**src/rtl/sd_spi_card_responder.sv**
```systemverilog
// SPI-mode SD card responder for the host init sequence (CMD0/8/55/ACMD41/58).
// Optional CRC7 command checking is enabled by defining SD_RESP_CRC_CHECK_EN.
module sd_spi_card_responder #(
  parameter int unsigned NCR_BITS   = 8,
  parameter int unsigned BUSY_POLLS = 2,
  parameter int unsigned CCS        = 1
) (
  input  logic       clk,
  input  logic       rst_n,
  input  logic       sclk,
  input  logic       cs_n,
  input  logic       mosi,
  output logic       miso,
  output logic       card_ready,
  output logic       cmd_strobe,
  output logic [5:0] last_cmd
);

  localparam logic [6:0] NCR_LAST = 7'(NCR_BITS);
  localparam logic [6:0] POLL_MAX = 7'(BUSY_POLLS);
  localparam logic       CCS_BIT  = 1'(CCS);

  typedef enum logic [1:0] {HUNT, CMD, NCR, RESP} state_t;

  logic [1:0] sclk_q, cs_q, mosi_q;
  logic       sclk_d;
  logic       sclk_s, cs_s, mosi_s, rise, fall;

  always_ff @(posedge clk or negedge rst_n) begin
    if (!rst_n) begin
      sclk_q <= '0;
      cs_q   <= '1;
      mosi_q <= '1;
      sclk_d <= 1'b0;
    end else begin
      sclk_q <= {sclk_q[0], sclk};
      cs_q   <= {cs_q[0], cs_n};
      mosi_q <= {mosi_q[0], mosi};
      sclk_d <= sclk_q[1];
    end
  end

  assign sclk_s = sclk_q[1];
  assign cs_s   = cs_q[1];
  assign mosi_s = mosi_q[1];
  assign rise   = sclk_s & ~sclk_d;
  assign fall   = ~sclk_s & sclk_d;

  state_t      state, state_n;
  // sr holds frame[45:1] by the 48th rise; the start/tx bits are implied by the hunt.
  logic [44:0] sr, sr_n;
  logic        saw_zero, saw_zero_n;
  logic [5:0]  bit_cnt, bit_cnt_n;
  logic [6:0]  ncr_cnt, ncr_cnt_n;
  logic [39:0] resp_sr, resp_sr_n;
  logic [5:0]  bits_left, bits_left_n;
  logic        miso_n, strobe_n;
  logic [5:0]  last_n;
  logic        idle_flag, idle_n, app_cmd, app_n, ready_n;
  logic [6:0]  poll_cnt, poll_n;

  logic [5:0]  idx;
  logic [31:0] arg;
  logic        crc_ok;
  logic [7:0]  dec_r1;
  logic [31:0] dec_data;
  logic        dec_long, dec_idle, dec_ready, dec_app;
  logic [6:0]  dec_polls;

  assign idx = sr[44:39];
  assign arg = sr[38:7];

`ifdef SD_RESP_CRC_CHECK_EN
  function automatic logic [6:0] crc7(input logic [39:0] d);
    logic [6:0] c;
    logic       fb;
    c = '0;
    for (int unsigned i = 0; i < 40; i++) begin
      fb = d[39 - i] ^ c[6];
      c  = {c[5:0], 1'b0};
      if (fb) c = c ^ 7'h09;
    end
    return c;
  endfunction

  assign crc_ok = (crc7({2'b01, sr[44:7]}) == sr[6:0]);
`else
  assign crc_ok = 1'b1;
`endif

  always_comb begin
    dec_r1    = {7'b0, idle_flag};
    dec_data  = '0;
    dec_long  = 1'b0;
    dec_idle  = idle_flag;
    dec_ready = card_ready;
    dec_app   = 1'b0;
    dec_polls = poll_cnt;
    if (!crc_ok) begin
      dec_r1  = 8'h08 | {7'b0, idle_flag};
      dec_app = app_cmd;
    end else begin
      case (idx)
        6'd0: begin
          dec_r1    = 8'h01;
          dec_idle  = 1'b1;
          dec_ready = 1'b0;
          dec_polls = '0;
        end
        6'd8: begin
          dec_long = 1'b1;
          dec_data = {20'h0, (arg[11:8] == 4'h1) ? 4'h1 : 4'h0, arg[7:0]};
        end
        6'd55: dec_app = 1'b1;
        6'd41: begin
          if (!app_cmd) begin
            dec_r1 = 8'h04 | {7'b0, idle_flag};
          end else if (poll_cnt < POLL_MAX) begin
            dec_r1    = 8'h01;
            dec_polls = poll_cnt + 7'd1;
          end else begin
            dec_r1    = 8'h00;
            dec_idle  = 1'b0;
            dec_ready = 1'b1;
          end
        end
        6'd58: begin
          dec_long = 1'b1;
          dec_data = {card_ready, card_ready & CCS_BIT, 6'h0, 24'hFF8000};
        end
        default: dec_r1 = 8'h04 | {7'b0, idle_flag};
      endcase
    end
  end

  always_comb begin
    state_n     = state;
    sr_n        = sr;
    saw_zero_n  = saw_zero;
    bit_cnt_n   = bit_cnt;
    ncr_cnt_n   = ncr_cnt;
    resp_sr_n   = resp_sr;
    bits_left_n = bits_left;
    miso_n      = miso;
    strobe_n    = 1'b0;
    last_n      = last_cmd;
    idle_n      = idle_flag;
    app_n       = app_cmd;
    ready_n     = card_ready;
    poll_n      = poll_cnt;
    if (cs_s) begin
      state_n    = HUNT;
      miso_n     = 1'b1;
      sr_n       = '0;
      saw_zero_n = 1'b0;
      bit_cnt_n  = '0;
    end else begin
      case (state)
        HUNT: if (rise) begin
          if (!mosi_s) begin
            saw_zero_n = 1'b1;
          end else if (saw_zero) begin
            saw_zero_n = 1'b0;
            sr_n       = '0;
            bit_cnt_n  = 6'd2;
            state_n    = CMD;
          end
        end
        CMD: if (rise) begin
          sr_n      = {sr[43:0], mosi_s};
          bit_cnt_n = bit_cnt + 6'd1;
          if (bit_cnt == 6'd47) begin
            strobe_n    = 1'b1;
            last_n      = idx;
            idle_n      = dec_idle;
            ready_n     = dec_ready;
            app_n       = dec_app;
            poll_n      = dec_polls;
            resp_sr_n   = {dec_r1, dec_data};
            bits_left_n = dec_long ? 6'd39 : 6'd7;
            ncr_cnt_n   = '0;
            state_n     = NCR;
          end
        end
        NCR: if (fall) begin
          if (ncr_cnt == NCR_LAST) begin
            miso_n    = resp_sr[39];
            resp_sr_n = {resp_sr[38:0], 1'b0};
            state_n   = RESP;
          end else begin
            miso_n    = 1'b1;
            ncr_cnt_n = ncr_cnt + 7'd1;
          end
        end
        RESP: if (fall) begin
          if (bits_left == '0) begin
            miso_n     = 1'b1;
            saw_zero_n = 1'b0;
            state_n    = HUNT;
          end else begin
            miso_n      = resp_sr[39];
            resp_sr_n   = {resp_sr[38:0], 1'b0};
            bits_left_n = bits_left - 6'd1;
          end
        end
        default: state_n = HUNT;
      endcase
    end
  end

  always_ff @(posedge clk or negedge rst_n) begin
    if (!rst_n) begin
      state      <= HUNT;
      sr         <= '0;
      saw_zero   <= 1'b0;
      bit_cnt    <= '0;
      ncr_cnt    <= '0;
      resp_sr    <= '0;
      bits_left  <= '0;
      miso       <= 1'b1;
      cmd_strobe <= 1'b0;
      last_cmd   <= '0;
      idle_flag  <= 1'b1;
      app_cmd    <= 1'b0;
      card_ready <= 1'b0;
      poll_cnt   <= '0;
    end else begin
      state      <= state_n;
      sr         <= sr_n;
      saw_zero   <= saw_zero_n;
      bit_cnt    <= bit_cnt_n;
      ncr_cnt    <= ncr_cnt_n;
      resp_sr    <= resp_sr_n;
      bits_left  <= bits_left_n;
      miso       <= miso_n;
      cmd_strobe <= strobe_n;
      last_cmd   <= last_n;
      idle_flag  <= idle_n;
      app_cmd    <= app_n;
      card_ready <= ready_n;
      poll_cnt   <= poll_n;
    end
  end

endmodule

```
**config.mk**
```make
export PLATFORM = asap7
export DESIGN_NAME = sd_spi_card_responder
export DESIGN_NICKNAME = d
export VERILOG_FILES = /design/src/rtl/sd_spi_card_responder.sv
export SDC_FILE = /design/constraint.sdc
export NUM_CORES = 1
export LEC_CHECK = 0
export BUFFER_PORTS_ARGS = -buffer_cell BUFx2_ASAP7_75t_R
export CORE_ASPECT_RATIO = 0.9
export CORE_MARGIN = 2
export CORE_UTILIZATION = 45
export CORNER = BC
export DETAILED_ROUTE_END_ITERATION = 8
export HOLD_SLACK_MARGIN = 6.0
export PLACE_DENSITY = 0.61
export REMOVE_ABC_BUFFERS = 1
export SYNTH_ARGS = -nofsm -noshare
export SYNTH_HDL_FRONTEND = slang
export SYNTH_SLANG_ARGS = --single-unit
```
**constraint.sdc**
```tcl
# times in ps, capacitances in fF
create_clock -name clk -period 360 [get_ports clk]
set_input_delay 54 -clock clk [delete_from_list [all_inputs] [get_ports clk]]
set_output_delay 54 -clock clk [all_outputs]
set_load 0.5 [all_outputs]
```
# == After elaboration in Yosys (flattened, before gate mapping) ==
# Cells that the tools add are included.
# Widths: inputs -> output; s select.
# totals
ff_bits,132
latch_bits,0
mem_bits_rw,0
romBits,0
out_inout_bits,9
memories,0
# op_classes
add_sub_neg,4
multipliers,0
n_div,0
order_cmp,1
eq_ne,29
shift,0
mux,73
bitwise_logic,5
n_reduce_logical,22
# op_table
op,n
$mux 40,6
$mux 45,5
$pmux 40 s3,1
$pmux 45 s2,1
$pmux 32 s2,1
$mux 6,10
$mux 7,6
$pmux 7 s2,2
$ne 3x3->1 const B,9
$eq 6x6->1 const B,4
$pmux 6 s2,2
$mux 1,22
$mux 2,10
$ne 2x2->1 const B,10
$add 7x1->7 const B,2
$reduce_and 7->1,2
$logic_not 6->1,2
$reduce_and 6->1,2
$reduce_bool 3->1,4
$pmux 3 s3,1
$reduce_and 9->1,1
$pmux 1 s2,4
$pmux 2 s4,1
$reduce_and 4->1,2
other kinds (18),24

# == Depth between registers and ports, before layout ==
# Gate-level depths: netlist of the first run.
# depth
word_depth,7
depth_mapped,7
ltp_nobuf,6

# == Least setup slack after synthesis of the first run ==
# No wires, ideal clock.
# synth_path
path_kind,reg-to-reg
startpoint,register bit_cnt[0]
endpoint,register poll_cnt[0]
setup_time_ps,14.6
arrival_time_ps,217.9
required_ps,345.4
setup_slack_ps,127.4
stages_incl_launch_ff,8
synth_period_minus_slack_ps,232.6
cell_sequence,DFFASRHQNx1 -> OR4x2 -> OR3x4 -> OR2x2 -> BUFx6f -> INVx8 -> AND5x1 -> AO21x2
# synth_via
elab_chain_cells,2
# synth_lines
item,line,rtl
"start, declared",53,"logic [5:0] bit_cnt, bit_cnt_n;"
"start signal, assigned",231,bit_cnt <= bit_cnt_n;
$eq 6x6->1,172,if (bit_cnt == 6'd47) begin
$reduce_and 7->1 (no source line),-,
"end signal, assigned",241,poll_cnt <= poll_n;
"end, declared",60,"logic [6:0] poll_cnt, poll_n;"
# Every way passes these cells.
# A chain may end at the register's enable or synchronous reset.

# == Final worst setup path of the first run ==
# layout_path
startpoint,register state[0]
endpoint,register resp_sr[27]
# layout_via
elab_chain_cells,3
# layout_lines
item,line,rtl
"start, declared",49,"state_t state, state_n;"
"start signal, assigned",228,state <= state_n;
$eq 2x2->1 / $eq 2x1->1 (equally long branches),158,case (state)
$ne 2x2->1 (no source line) / $reduce_bool 3->1 (equally long branches),-,
$reduce_and 8->1 (no source line),-,
"end signal, assigned",233,resp_sr <= resp_sr_n;
"end, declared",55,"logic [39:0] resp_sr, resp_sr_n;"
# Parallel ways exist; a longest one is shown, timed or not.

==> flow_results.xml, run 1 <==
<?xml version="1.0" encoding="UTF-8"?>
<metrics>
  <group name="worst_setup_path">
    <metric name="critical_path.max_stage_delay" unit="ps">79</metric>
    <metric name="required" unit="ps">406</metric>
    <metric name="cp_endpoint_kind" unit="">flip-flop</metric>
    <metric name="sequence_of_cells_on_the_critical_path" unit="">NOR2x1, AND3x2, AOI221x1, BUFx3, OA211x2, AOI21x1</metric>
    <metric name="critPathLaunchType" unit="">flip-flop</metric>
    <metric name="critical_path.n_buffers_inverters" unit="">1</metric>
    <metric name="critical_path.slowest_cell" unit="">DFFASRHQNx1_ASAP7_75t_R</metric>
    <metric name="critPathKind" unit="">reg -&gt; reg</metric>
    <metric name="critPathMaxFanout" unit="">31</metric>
    <metric name="timing.critical_path.max_delay_family" unit="">flip-flops</metric>
    <metric name="cp_data_arrival_time" unit="ps">320</metric>
  </group>
  <group name="yosys">
    <metric name="post-synth-top-count-cell" unit="">DFFASRHQNx1_ASAP7_75t_R</metric>
    <metric name="synth.yosys.warnings" unit="">1</metric>
    <metric name="netlist_area" unit="um^2">93.4</metric>
    <metric name="ys_types" unit="">39</metric>
    <metric name="yosys_most_used_dff" unit="">DFFASRHQNx1_ASAP7_75t_R</metric>
    <metric name="synth_top_cells_by_area" unit="">DFFASRHQNx1_ASAP7_75t_R 54%, OAI22x1_ASAP7_75t_R 7.0%, AOI21x1_ASAP7_75t_R 5.2%, OA21x2_ASAP7_75t_R 4.6%, OAI21x1_ASAP7_75t_R 3.5%</metric>
    <metric name="synth_seq_cells" unit="">132</metric>
    <metric name="synth_top_cell_area_share" unit="">0.536</metric>
    <metric name="synth_area_leader_cell" unit="">DFFASRHQNx1_ASAP7_75t_R</metric>
    <metric name="synth_sequential_area_ratio" unit="">0.536</metric>
    <metric name="synth_area_per_cell" unit="um^2">0.169</metric>
    <metric name="postSynthCellCount" unit="">552</metric>
    <metric name="synth_commonest_cells" unit="">132 x DFFASRHQNx1_ASAP7_75t_R, 45 x OAI22x1_ASAP7_75t_R, 42 x AOI21x1_ASAP7_75t_R, 42 x OA21x2_ASAP7_75t_R, 39 x INVx1_ASAP7_75t_R</metric>
    <metric name="synth_async_sr_flop_share" unit="">1.00</metric>
  </group>
  <group name="placement">
    <metric name="numPortBuffers" unit="">13</metric>
    <metric name="gpl.final_weighted_congestion" unit="">0.551</metric>
    <metric name="detailedPlace.worstSlack" unit="ps">89.4</metric>
    <metric name="placed_area" unit="um^2">101</metric>
    <metric name="detailedPlacementHpwl" unit="mm">1.06</metric>
  </group>
  <group name="route">
    <metric name="wire_per_inst" unit="um">1.99</metric>
    <metric name="dr_total_vias" unit="">5921</metric>
    <metric name="viasPerCell" unit="">7.37</metric>
    <metric name="drt-pass1-iter-count" unit="">4</metric>
    <metric name="antenna_left" unit="">0</metric>
    <metric name="drt-initial-drc-count" unit="">157</metric>
    <metric name="drc" unit="">0</metric>
    <metric name="wl" unit="mm">1.60</metric>
  </group>
  <group name="sta">
    <metric name="fin_crit" unit="ps">274</metric>
    <metric name="worst_slew_margin_rel" unit="">0.342</metric>
    <metric name="minimum_hold_slack" unit="ps">9.22</metric>
    <metric name="finalSetupViolations" unit="">0</metric>
    <metric name="setup_repair_after_global_routing_missed_its_margin" unit="">no</metric>
    <metric name="final_hold_viol_count" unit="">0</metric>
    <metric name="final_critical_path_setup_slack" unit="ps">85.6</metric>
    <metric name="timing.clock.skew" unit="ps">5.19</metric>
    <metric name="drv_slew" unit="">0</metric>
    <metric name="max_clock_freq" unit="GHz">3.64</metric>
    <metric name="tns" unit="ps">0</metric>
    <metric name="finalCritPeriodShare" unit="">0.762</metric>
    <metric name="max_slew.worst_pin.slew" unit="ps">211</metric>
  </group>
  <group name="clocking">
    <metric name="cts.reportedPaths.clkPinSlew" unit="ps">13</metric>
    <metric name="cts_tree" unit="">done</metric>
    <metric name="tritoncts_num_sinks" unit="">132</metric>
    <metric name="cts_buffers" unit="">17</metric>
    <metric name="max-clock-path-buffers" unit="">2</metric>
    <metric name="htreeDepth" unit="">4</metric>
    <metric name="clk_latency" unit="ps">63</metric>
    <metric name="cts-root-buf" unit="">BUFx4_ASAP7_75t_R</metric>
  </group>
  <group name="layout">
    <metric name="fillerInstances" unit="">1017</metric>
    <metric name="antenna_cells_inserted" unit="">0</metric>
    <metric name="fraction_of_final_layout_cells_with_drive_strength_greater_than_1" unit="">0.228</metric>
    <metric name="layout.nets" unit="">696</metric>
    <metric name="design_area_final" unit="um^2">107</metric>
    <metric name="area.growth.synth_to_final" unit="%">14.3</metric>
  </group>
  <group name="global_routing">
    <metric name="vias_in_the_first_global_route" unit="">5370</metric>
    <metric name="grt_pass1_wl" unit="mm">2.69</metric>
    <metric name="globalRouteTotalUtil" unit="">0.0596</metric>
    <metric name="gr-total-overflow" unit="">0</metric>
    <metric name="pin_count_of_the_biggest_net_entering_global_routing" unit="">70</metric>
  </group>
  <group name="die">
    <metric name="floorplan.initialDensity" unit="">0.458</metric>
    <metric name="row_count" unit="">50</metric>
    <metric name="floorplan.io_pins" unit="">14</metric>
    <metric name="die_width" unit="um">19.2</metric>
    <metric name="die_h" unit="um">17.7</metric>
    <metric name="die_outline_area" unit="um^2">339</metric>
    <metric name="core" unit="um^2">204</metric>
  </group>
  <group name="run_status">
    <metric name="outcome" unit="">completed</metric>
  </group>
  <group name="min_path">
    <metric name="holdCritPathClass" unit="">in -&gt; async</metric>
  </group>
  <group name="pwr">
    <metric name="power.density_cell_area" unit="nW/um^2">17600</metric>
    <metric name="post-layout-total-power" unit="mW">1.88</metric>
    <metric name="power_leakage" unit="nW">45.2</metric>
    <metric name="ir_worst_vdd" unit="uV">5760</metric>
  </group>
  <group name="flow_run">
    <metric name="maxCapViolCount" unit="">0</metric>
  </group>
</metrics>
cells in the final DEF (no fill, tap or decap), types with 11 or more instances in the layout:
master / n
BUFx2_ASAP7_75t_R: 18
DFFASRHQNx1_ASAP7_75t_R: 132
BUFx10_ASAP7_75t_R: 16
OA21x2_ASAP7_75t_R: 42
INVx1_ASAP7_75t_R: 39
TIEHIx1_ASAP7_75t_R: 132
OA211x2_ASAP7_75t_R: 23
OAI22x1_ASAP7_75t_R: 45
AND3x1_ASAP7_75t_R: 19
BUFx3_ASAP7_75t_R: 13
AO21x1_ASAP7_75t_R: 13
OAI21x1_ASAP7_75t_R: 28
NOR2x1_ASAP7_75t_R: 11
NAND2x1_ASAP7_75t_R: 12
AOI21x1_ASAP7_75t_R: 42
OR3x1_ASAP7_75t_R: 27
power breakdown:
group          leakage (nW)  switching [mW]  internal [mW]
clock                  4.90           0.249          0.356
sequential             14.2           0.124          0.578
combinational          26.2           0.330          0.245
logic make-up (layout without fill, tap and decap cells):
kind of cell,after synthesis,in the layout,share of synthesized area
buf+inv,85,105,0.0596
simple gates,116,116,0.119
compound gates,218,218,0.285
flops,132,132,0.536
other cells,1,132,0.000468
flip-flops by register name, indices dropped and copies added (netlist names), 2 cells and up:
register	flops
sclk_q	2
resp_sr	40
mosi_q	2
bits_left	6
cs_q	2
bit_cnt	6
state	2
ncr_cnt	7
last_cmd	6
poll_cnt	7
sr	45
routing by layer:
metal | global-route usage | wire [um]
M2 | 0.143 | 651
M3 | 0.117 | 819
M4 | 0.0185 | 105
M5 | 0.0134 | 23
M6 | 0 | 0
M7 | 0 | 0
repair_timing:
action,4_1_cts,5_1_grt
resized for setup,0,0
setup buffers,0,0
hold endpoints to repair,3,0
hold buffers,6,0
final cells by class:
cell class                      count  area [um^2]  share of cell area
Timing Repair Buffer               34         2.89              0.0271
Multi-Input combinational cell    334         37.7               0.354
Inverter                           40         1.85              0.0174
Tie cell                          132         5.77              0.0541
Tap cell                          100         2.92              0.0273
Clock inverter                     10         1.20              0.0112
Sequential cell                   132         50.0               0.469
Clock buffer                       21         4.30              0.0403
per-stage QoR:
stage | utilization | cells
after floorplan | - | 638
after global placement | 0.494 | 766
after detailed placement | 0.494 | 766
after CTS | 0.523 | 803
after global routing | 0.523 | 803
final | 0.523 | 803
worst paths after layout:
kind                                      start                      end  slack [ps]  cells past startpoint
hold reg to reg               cs_q[0]$_DFF_PN1_        cs_q[1]$_DFF_PN1_          32                      1
min in group clk                           mosi      mosi_q[0]$_DFF_PN1_          12                      3
setup / recovery           state[0]$_DFFE_PN0P_  resp_sr[27]$_DFFE_PN0P_          86                      6
max in group asynchronous                 rst_n   ncr_cnt[5]$_DFFE_PN0P_         238                      2
hold / removal                            rst_n  poll_cnt[4]$_DFFE_PN0P_           9                      1
setup reg to reg           state[0]$_DFFE_PN0P_  resp_sr[27]$_DFFE_PN0P_          86                      6
No activity file was read; power rests on OpenSTA's default activity.
==> run 2: changes to the inputs <==
- ABC_AREA: unset -> 1
- PLACE_DENSITY: 0.61 -> 0.63
- clock period: 360 -> 250 ps (I/O delays scaled with it)
==> run 2 against run 1 <==
Register-to-register slack lost 70 ps. Sequential share of layout area shrank 5.0 points. Critical path type unchanged. Combinational power up 58%. Maximum frequency grew 17%.
==> flow_results.xml, run 2 <==
<?xml version="1.0" encoding="UTF-8"?>
<metrics>
  <group name="clocking">
    <metric name="number_of_buffers_added_for_setup_after_cts" unit="">0</metric>
    <metric name="tritoncts_num_sinks" unit="">132</metric>
    <metric name="htreeDepth" unit="">4</metric>
    <metric name="post_cts_gate_resize_count" unit="">0</metric>
    <metric name="cts.reportedPaths.clkPinSlew" unit="ps">13</metric>
    <metric name="cts-root-buf" unit="">BUFx4_ASAP7_75t_R</metric>
    <metric name="max-clock-path-buffers" unit="">2</metric>
    <metric name="cts_buffers" unit="">17</metric>
    <metric name="cts_tree" unit="">done</metric>
    <metric name="clk_latency" unit="ps">63</metric>
  </group>
  <group name="placement">
    <metric name="gpl.final_weighted_congestion" unit="">0.569</metric>
    <metric name="placed_cells" unit="">941</metric>
    <metric name="detailedPlacementHpwl" unit="mm">1.19</metric>
    <metric name="numPortBuffers" unit="">13</metric>
  </group>
  <group name="layout">
    <metric name="antenna_cells_inserted" unit="">0</metric>
    <metric name="top_regs" unit="">sr x45, resp_sr x40</metric>
    <metric name="max_flop_register" unit="">sr</metric>
    <metric name="fillerInstances" unit="">1157</metric>
    <metric name="fraction_of_final_layout_cells_with_drive_strength_greater_than_1" unit="">0.175</metric>
    <metric name="layout.nets" unit="">874</metric>
    <metric name="largest_register_ffs" unit="">45</metric>
    <metric name="final-instance-count-excl-fill" unit="">986</metric>
    <metric name="area.growth.synth_to_final" unit="%">14.3</metric>
    <metric name="layout.cells.most_common" unit="">INVx1_ASAP7_75t_R</metric>
    <metric name="mostFrequentLayoutCells" unit="">133 x INVx1_ASAP7_75t_R, 132 x DFFASRHQNx1_ASAP7_75t_R, 132 x TIEHIx1_ASAP7_75t_R, 115 x OAI21x1_ASAP7_75t_R, 69 x NAND2x1_ASAP7_75t_R</metric>
    <metric name="ff_latch_area" unit="um^2">50.0</metric>
    <metric name="area_of_combinational_cells_with_multiple_inputs" unit="um^2">44.4</metric>
  </group>
  <group name="yosys">
    <metric name="ys_types" unit="">37</metric>
    <metric name="synth_area_per_cell" unit="um^2">0.148</metric>
    <metric name="synth_top_cell_area_share" unit="">0.479</metric>
    <metric name="post-synth-top-count-cell" unit="">INVx1_ASAP7_75t_R</metric>
    <metric name="synth_area_leader_cell" unit="">DFFASRHQNx1_ASAP7_75t_R</metric>
    <metric name="synth_async_sr_flop_share" unit="">1.00</metric>
    <metric name="postSynthCellCount" unit="">706</metric>
    <metric name="netlist_area" unit="um^2">104</metric>
    <metric name="synth_sequential_area_ratio" unit="">0.479</metric>
    <metric name="synth_commonest_cells" unit="">133 x INVx1_ASAP7_75t_R, 132 x DFFASRHQNx1_ASAP7_75t_R, 115 x OAI21x1_ASAP7_75t_R</metric>
    <metric name="yosys_most_used_dff" unit="">DFFASRHQNx1_ASAP7_75t_R</metric>
    <metric name="synth_top_cells_by_area" unit="">DFFASRHQNx1_ASAP7_75t_R 48%, OAI21x1_ASAP7_75t_R 13%, NAND2x1_ASAP7_75t_R 5.8%, INVx1_ASAP7_75t_R 5.6%, NOR2x1_ASAP7_75t_R 3.9%</metric>
    <metric name="synth.yosys.warnings" unit="">1</metric>
    <metric name="synth_seq_cells" unit="">132</metric>
  </group>
  <group name="worst_setup_path">
    <metric name="r2r_slack" unit="ps">16</metric>
    <metric name="critPathKind" unit="">reg -&gt; reg</metric>
    <metric name="cp_data_arrival_time" unit="ps">282</metric>
    <metric name="critPathMaxFanout" unit="">19</metric>
    <metric name="critPathLaunchType" unit="">flip-flop</metric>
    <metric name="cp_endpoint_kind" unit="">flip-flop</metric>
    <metric name="required" unit="ps">297</metric>
  </group>
  <group name="sta">
    <metric name="fin_crit" unit="ps">234</metric>
    <metric name="worst_slew_margin_rel" unit="">0.677</metric>
    <metric name="max_clock_freq" unit="GHz">4.27</metric>
    <metric name="drv_slew" unit="">0</metric>
    <metric name="max_slew.worst_pin.slew" unit="ps">103</metric>
    <metric name="finalSetupViolations" unit="">0</metric>
    <metric name="finalCritPeriodShare" unit="">0.937</metric>
    <metric name="setup_repair_after_global_routing_missed_its_margin" unit="">no</metric>
    <metric name="timing.clock.skew" unit="ps">4.96</metric>
    <metric name="final_hold_viol_count" unit="">0</metric>
    <metric name="tns" unit="ps">0</metric>
  </group>
  <group name="die">
    <metric name="die_outline_area" unit="um^2">370</metric>
    <metric name="floorplan.io_pins" unit="">14</metric>
    <metric name="die_h" unit="um">18.5</metric>
    <metric name="die_width" unit="um">20.1</metric>
    <metric name="floorplan.initialDensity" unit="">0.466</metric>
    <metric name="row_count" unit="">52</metric>
    <metric name="core" unit="um^2">224</metric>
  </group>
  <group name="global_routing">
    <metric name="gr-total-overflow" unit="">0</metric>
    <metric name="globalRouteTotalUtil" unit="">0.0583</metric>
    <metric name="vias_in_the_first_global_route" unit="">6192</metric>
    <metric name="pin_count_of_the_biggest_net_entering_global_routing" unit="">47</metric>
    <metric name="grt_pass1_wl" unit="mm">2.94</metric>
  </group>
  <group name="route">
    <metric name="wl" unit="mm">1.71</metric>
    <metric name="viasPerCell" unit="">6.52</metric>
    <metric name="dr_total_vias" unit="">6429</metric>
    <metric name="drt-pass1-iter-count" unit="">6</metric>
    <metric name="wire_per_inst" unit="um">1.73</metric>
    <metric name="drt-initial-drc-count" unit="">135</metric>
    <metric name="antenna_left" unit="">0</metric>
    <metric name="drc" unit="">0</metric>
  </group>
  <group name="pwr">
    <metric name="power.density_cell_area" unit="nW/um^2">19900</metric>
    <metric name="ir_worst_vdd" unit="uV">8280</metric>
    <metric name="power_leakage" unit="nW">55.7</metric>
  </group>
  <group name="run_status">
    <metric name="outcome" unit="">completed</metric>
  </group>
  <group name="flow_run">
    <metric name="maxCapViolCount" unit="">0</metric>
  </group>
  <group name="min_path">
    <metric name="holdCritPathClass" unit="">in -&gt; reg</metric>
  </group>
</metrics>
run 2: path summary, 6_finish.rpt:
path | start | endpoint | cells past startpoint
max | state[1]$_DFFE_PN0P_ | sr[9]$_DFFE_PN0P_ | 7
min | sclk | sclk_q[0]$_DFF_PN0_ | 4
max reg2reg | state[1]$_DFFE_PN0P_ | sr[9]$_DFFE_PN0P_ | 7
min reg2reg | sclk_q[0]$_DFF_PN0_ | sclk_q[1]$_DFF_PN0_ | 1
max in group asynchronous | rst_n | sr[3]$_DFFE_PN0P_ | 5
min in group asynchronous | rst_n | mosi_q[1]$_DFF_PN1_ | 4
run 2: report_power, final:
group,switching (mW),internal [mW],total [mW]
sequential,0.0481,0.565,0.613
combinational,0.643,0.265,0.909
clock,0.361,0.489,0.850
run 2: final cells by class:
type                       instances  share of cell area
sequential                       132               0.419
clock inverter                    12              0.0111
multi-input combinational        399               0.372
timing repair buffer              47              0.0372
tie                              132              0.0484
tap                              104              0.0254
inverter                         140              0.0529
clock buffer                      20              0.0341
run 2: logic make-up after synthesis:
group,count (synthesis),synth area share
compound gates,219,0.252
simple gates,175,0.165
buf+inv,174,0.0960
flops,132,0.479
xor+xnor,5,0.00767
other cells,1,0.000419
run 2: through the flow:
| stage | hold slack, ps | cell area, um^2 | util | worst slack [ps] | power (mW) |
|---|---|---|---|---|---|
| after global placement | 31.0 | 113 | 0.504 | 21.5 | 1.52 |
| after CTS | 7.26 | 119 | 0.532 | 20.2 | 2.39 |
| after detailed placement | 31.3 | 113 | 0.504 | 22.0 | 1.53 |
| after global routing | 7.13 | 119 | 0.532 | 8.40 | 2.46 |
| after floorplan | 11.7 | 107 | - | -202 | 1.35 |
| final | 9.52 | 119 | 0.532 | 15.7 | 2.37 |
run 2: worst max-delay path: stages (launching register included):
cell and delay (ps):
DFFASRHQNx1_ASAP7_75t_R 42, BUFx6f_ASAP7_75t_R 22, NAND2x1_ASAP7_75t_R 14, AOI211x1_ASAP7_75t_R 31
NOR2x2_ASAP7_75t_R 27, INVx2_ASAP7_75t_R 29, BUFx6f_ASAP7_75t_R 25, AO22x1_ASAP7_75t_R 21
run 2: repair_timing:
action                                  in CTS  in global routing
hold buffers                                13                  0
endpoints found under the setup margin       0                  0
hold endpoints to repair                    33                  0
run 2: metal layers:
metal / GRT usage / routed length [um] / vias up / part of all wire
M1: - / - / 2463 / -
M2: 0.138 / 724 / 3724 / 0.42
M3: 0.117 / 867 / 214 / 0.51
M4: 0.0122 / 85 / 28 / 0.050
M5: 0.0164 / 30 / 0 / 0.018
M6: 0 / 0 / 0 / 0
M7: 0 / 0 / - / 0
==> run 3: changes to the inputs <==
- CELL_PAD_IN_SITES_DETAIL_PLACEMENT: unset -> 1
- CELL_PAD_IN_SITES_GLOBAL_PLACEMENT: unset -> 2
- CORE_UTILIZATION: 45 -> 40
- PLACE_DENSITY: 0.63 -> 0.76
==> run 3 against run 2 <==
Setup slack worse by 6.3 ps. Via count rose by 0.56%. First-iteration DRC count is 49% higher. Largest power group unchanged.
==> flow_results.xml, run 3 (same netlist as run 2, synthesis figures left out) <==
<?xml version="1.0" encoding="UTF-8"?>
<metrics>
  <group name="sta">
    <metric name="max_clock_freq" unit="GHz">4.16</metric>
    <metric name="final_hold_viol_count" unit="">0</metric>
    <metric name="max_slew.worst_pin.slew" unit="ps">101</metric>
    <metric name="minimum_hold_slack" unit="ps">10.4</metric>
    <metric name="fin_crit" unit="ps">241</metric>
    <metric name="finalCritPeriodShare" unit="">0.963</metric>
    <metric name="finalSetupViolations" unit="">0</metric>
    <metric name="timing.clock.skew" unit="ps">6.10</metric>
    <metric name="worst_slew_margin_rel" unit="">0.683</metric>
    <metric name="setup_repair_after_global_routing_missed_its_margin" unit="">no</metric>
    <metric name="drv_slew" unit="">0</metric>
  </group>
  <group name="clocking">
    <metric name="cts_buffers" unit="">17</metric>
    <metric name="htreeDepth" unit="">4</metric>
    <metric name="tritoncts_num_sinks" unit="">132</metric>
    <metric name="number_of_buffers_added_for_setup_after_cts" unit="">0</metric>
    <metric name="cts.reportedPaths.clkPinSlew" unit="ps">12</metric>
    <metric name="cts_tree" unit="">done</metric>
    <metric name="cts-root-buf" unit="">BUFx4_ASAP7_75t_R</metric>
    <metric name="clk_latency" unit="ps">64</metric>
    <metric name="max-clock-path-buffers" unit="">2</metric>
  </group>
  <group name="pwr">
    <metric name="power_leakage" unit="nW">55.4</metric>
    <metric name="power.density_cell_area" unit="nW/um^2">19600</metric>
    <metric name="ir_worst_vdd" unit="uV">6000</metric>
  </group>
  <group name="worst_setup_path">
    <metric name="critPathKind" unit="">reg -&gt; reg</metric>
    <metric name="crit_path_start" unit="">state[0]$_DFFE_PN0P_</metric>
    <metric name="cp_endpoint_kind" unit="">flip-flop</metric>
    <metric name="required" unit="ps">296</metric>
    <metric name="timing.rr.start" unit="">state[0]$_DFFE_PN0P_</metric>
    <metric name="r2r-end" unit="">resp_sr[28]$_DFFE_PN0P_</metric>
    <metric name="worst_reg2reg_path_length_in_cells" unit="">10</metric>
    <metric name="endpoint_of_the_worst_setup_timing_path" unit="">resp_sr[28]$_DFFE_PN0P_</metric>
    <metric name="cp_data_arrival_time" unit="ps">286</metric>
    <metric name="critPathLaunchType" unit="">flip-flop</metric>
    <metric name="critPathMaxFanout" unit="">27</metric>
    <metric name="r2r_slack" unit="ps">9</metric>
  </group>
  <group name="layout">
    <metric name="design_area_final" unit="um^2">119</metric>
    <metric name="final_core_util" unit="">0.464</metric>
    <metric name="max_flop_register" unit="">sr</metric>
    <metric name="antenna_cells_inserted" unit="">0</metric>
    <metric name="layout.nets" unit="">875</metric>
    <metric name="final-instance-count-excl-fill" unit="">994</metric>
    <metric name="fraction_of_final_layout_cells_with_drive_strength_greater_than_1" unit="">0.175</metric>
    <metric name="top_regs" unit="">sr x45, resp_sr x40</metric>
    <metric name="largest_register_ffs" unit="">45</metric>
    <metric name="mostFrequentLayoutCells" unit="">133 x INVx1_ASAP7_75t_R, 132 x DFFASRHQNx1_ASAP7_75t_R, 132 x TIEHIx1_ASAP7_75t_R, 115 x OAI21x1_ASAP7_75t_R, 69 x NAND2x1_ASAP7_75t_R</metric>
    <metric name="area.growth.synth_to_final" unit="%">13.9</metric>
    <metric name="layout.cells.most_common" unit="">INVx1_ASAP7_75t_R</metric>
  </group>
  <group name="route">
    <metric name="antenna_left" unit="">0</metric>
    <metric name="m2_length" unit="um">813</metric>
    <metric name="drc" unit="">0</metric>
    <metric name="wl" unit="mm">1.91</metric>
    <metric name="drt-pass1-iter-count" unit="">3</metric>
    <metric name="m4RoutedLength" unit="um">69</metric>
    <metric name="drt-initial-drc-count" unit="">201</metric>
    <metric name="dr_total_vias" unit="">6465</metric>
    <metric name="viasPerCell" unit="">6.50</metric>
    <metric name="m3RoutedLength" unit="mm">1.00</metric>
    <metric name="wire_per_inst" unit="um">1.92</metric>
  </group>
  <group name="die">
    <metric name="core" unit="um^2">256</metric>
    <metric name="row_count" unit="">56</metric>
    <metric name="floorplan.initialDensity" unit="">0.408</metric>
    <metric name="die_outline_area" unit="um^2">407</metric>
    <metric name="die_h" unit="um">19.3</metric>
    <metric name="floorplan.io_pins" unit="">14</metric>
    <metric name="die_width" unit="um">21.0</metric>
  </group>
  <group name="global_routing">
    <metric name="gr-total-overflow" unit="">0</metric>
    <metric name="grt_pass1_wl" unit="mm">3.20</metric>
    <metric name="vias_in_the_first_global_route" unit="">6442</metric>
    <metric name="pin_count_of_the_biggest_net_entering_global_routing" unit="">49</metric>
    <metric name="globalRouteTotalUtil" unit="">0.0599</metric>
  </group>
  <group name="placement">
    <metric name="gpl.final_weighted_congestion" unit="">0.550</metric>
    <metric name="detailedPlacementHpwl" unit="mm">1.32</metric>
    <metric name="placed_area" unit="um^2">113</metric>
    <metric name="numPortBuffers" unit="">13</metric>
    <metric name="placed_cells" unit="">950</metric>
  </group>
  <group name="run_status">
    <metric name="outcome" unit="">completed</metric>
  </group>
  <group name="min_path">
    <metric name="holdCritPathClass" unit="">in -&gt; reg</metric>
  </group>
  <group name="flow_run">
    <metric name="maxCapViolCount" unit="">0</metric>
  </group>
</metrics>
-- run 3: cell count changes in the layout (fill, tap and decap cells not counted) --
cell	before	now
BUFx12_ASAP7_75t_R	3	2
BUFx3_ASAP7_75t_R	15	14
BUFx4f_ASAP7_75t_R	0	1
INVx3_ASAP7_75t_R	4	7
INVx5_ASAP7_75t_R	5	2
BUFx6f_ASAP7_75t_R	6	7
BUFx24_ASAP7_75t_R	1	0
CKINVDCx5p33_ASAP7_75t_R	1	0
BUFx4_ASAP7_75t_R	1	2
BUFx8_ASAP7_75t_R	0	1
-- run 3: where the power goes --
part / internal (mW) / switching [mW] / total [mW] / leakage [nW]
Sequential: 0.565 / 0.0488 / 0.613 / 13.4
Combinational: 0.255 / 0.646 / 0.901 / 37.5
Clock: 0.473 / 0.350 / 0.823 / 4.48
-- run 3: worst min path at each step --
stage / slack (ps) / from / cells past startpoint / end
floorplan: 12 / rst_n / 0 / cs_q[0]$_DFF_PN1_
global placement: 31 / mosi_q[0]$_DFF_PN1_ / 1 / mosi_q[1]$_DFF_PN1_
detailed placement: 31 / mosi_q[0]$_DFF_PN1_ / 1 / mosi_q[1]$_DFF_PN1_
CTS: 8 / mosi / 4 / mosi_q[0]$_DFF_PN1_
global route: 7 / cs_n / 4 / cs_q[0]$_DFF_PN1_
finish: 10 / mosi / 4 / mosi_q[0]$_DFF_PN1_
-- run 3: per-stage QoR --
stage | setup slack (ps) | setup TNS [ps] | power (mW)
floorplan | -202 | -11410 | 1.35
detailed placement | 12.5 | 0 | 1.52
CTS | 9.93 | 0 | 2.35
global route | 2.23 | 0 | 2.43
global placement | 14.7 | 0 | 1.51
finish | 9.35 | 0 | 2.34
-- run 3: timing repair --
action,in CTS,in global routing
hold buffers,13,0
endpoints found under the setup margin,0,32
endpoints found under the hold margin,32,0
resized for setup,0,3
-- run 3: worst max-delay path, stage by stage (launching register included) --
cell and delay (ps):
DFFASRHQNx1_ASAP7_75t_R 39, BUFx3_ASAP7_75t_R 25, INVx6_ASAP7_75t_R 9, NOR2x2_ASAP7_75t_R 20, INVx2_ASAP7_75t_R 12, AOI21x1_ASAP7_75t_R 18, NOR2x2_ASAP7_75t_R 12, NAND2x2_ASAP7_75t_R 13
BUFx4f_ASAP7_75t_R 29, OAI21x1_ASAP7_75t_R 15, OAI21x1_ASAP7_75t_R 8
-- run 3: cell type report --
type	count	area, um^2
fill	1625	137
sequential	132	50.0
clock buffer	20	4.01
tie	132	5.77
inverter	140	6.31
tap	112	3.27
clock inverter	11	0.919
multi-input combinational	399	44.4
timing repair buffer	48	4.29
-- run 3: layer usage --
layer,GRT usage,share of wire,vias up
M4,0.0124,0.036,20
M5,0.0128,0.014,0
M1,-,-,2464
M3,0.126,0.52,168
M7,0,0,-
M2,0.139,0.43,3813
M6,0,0,0
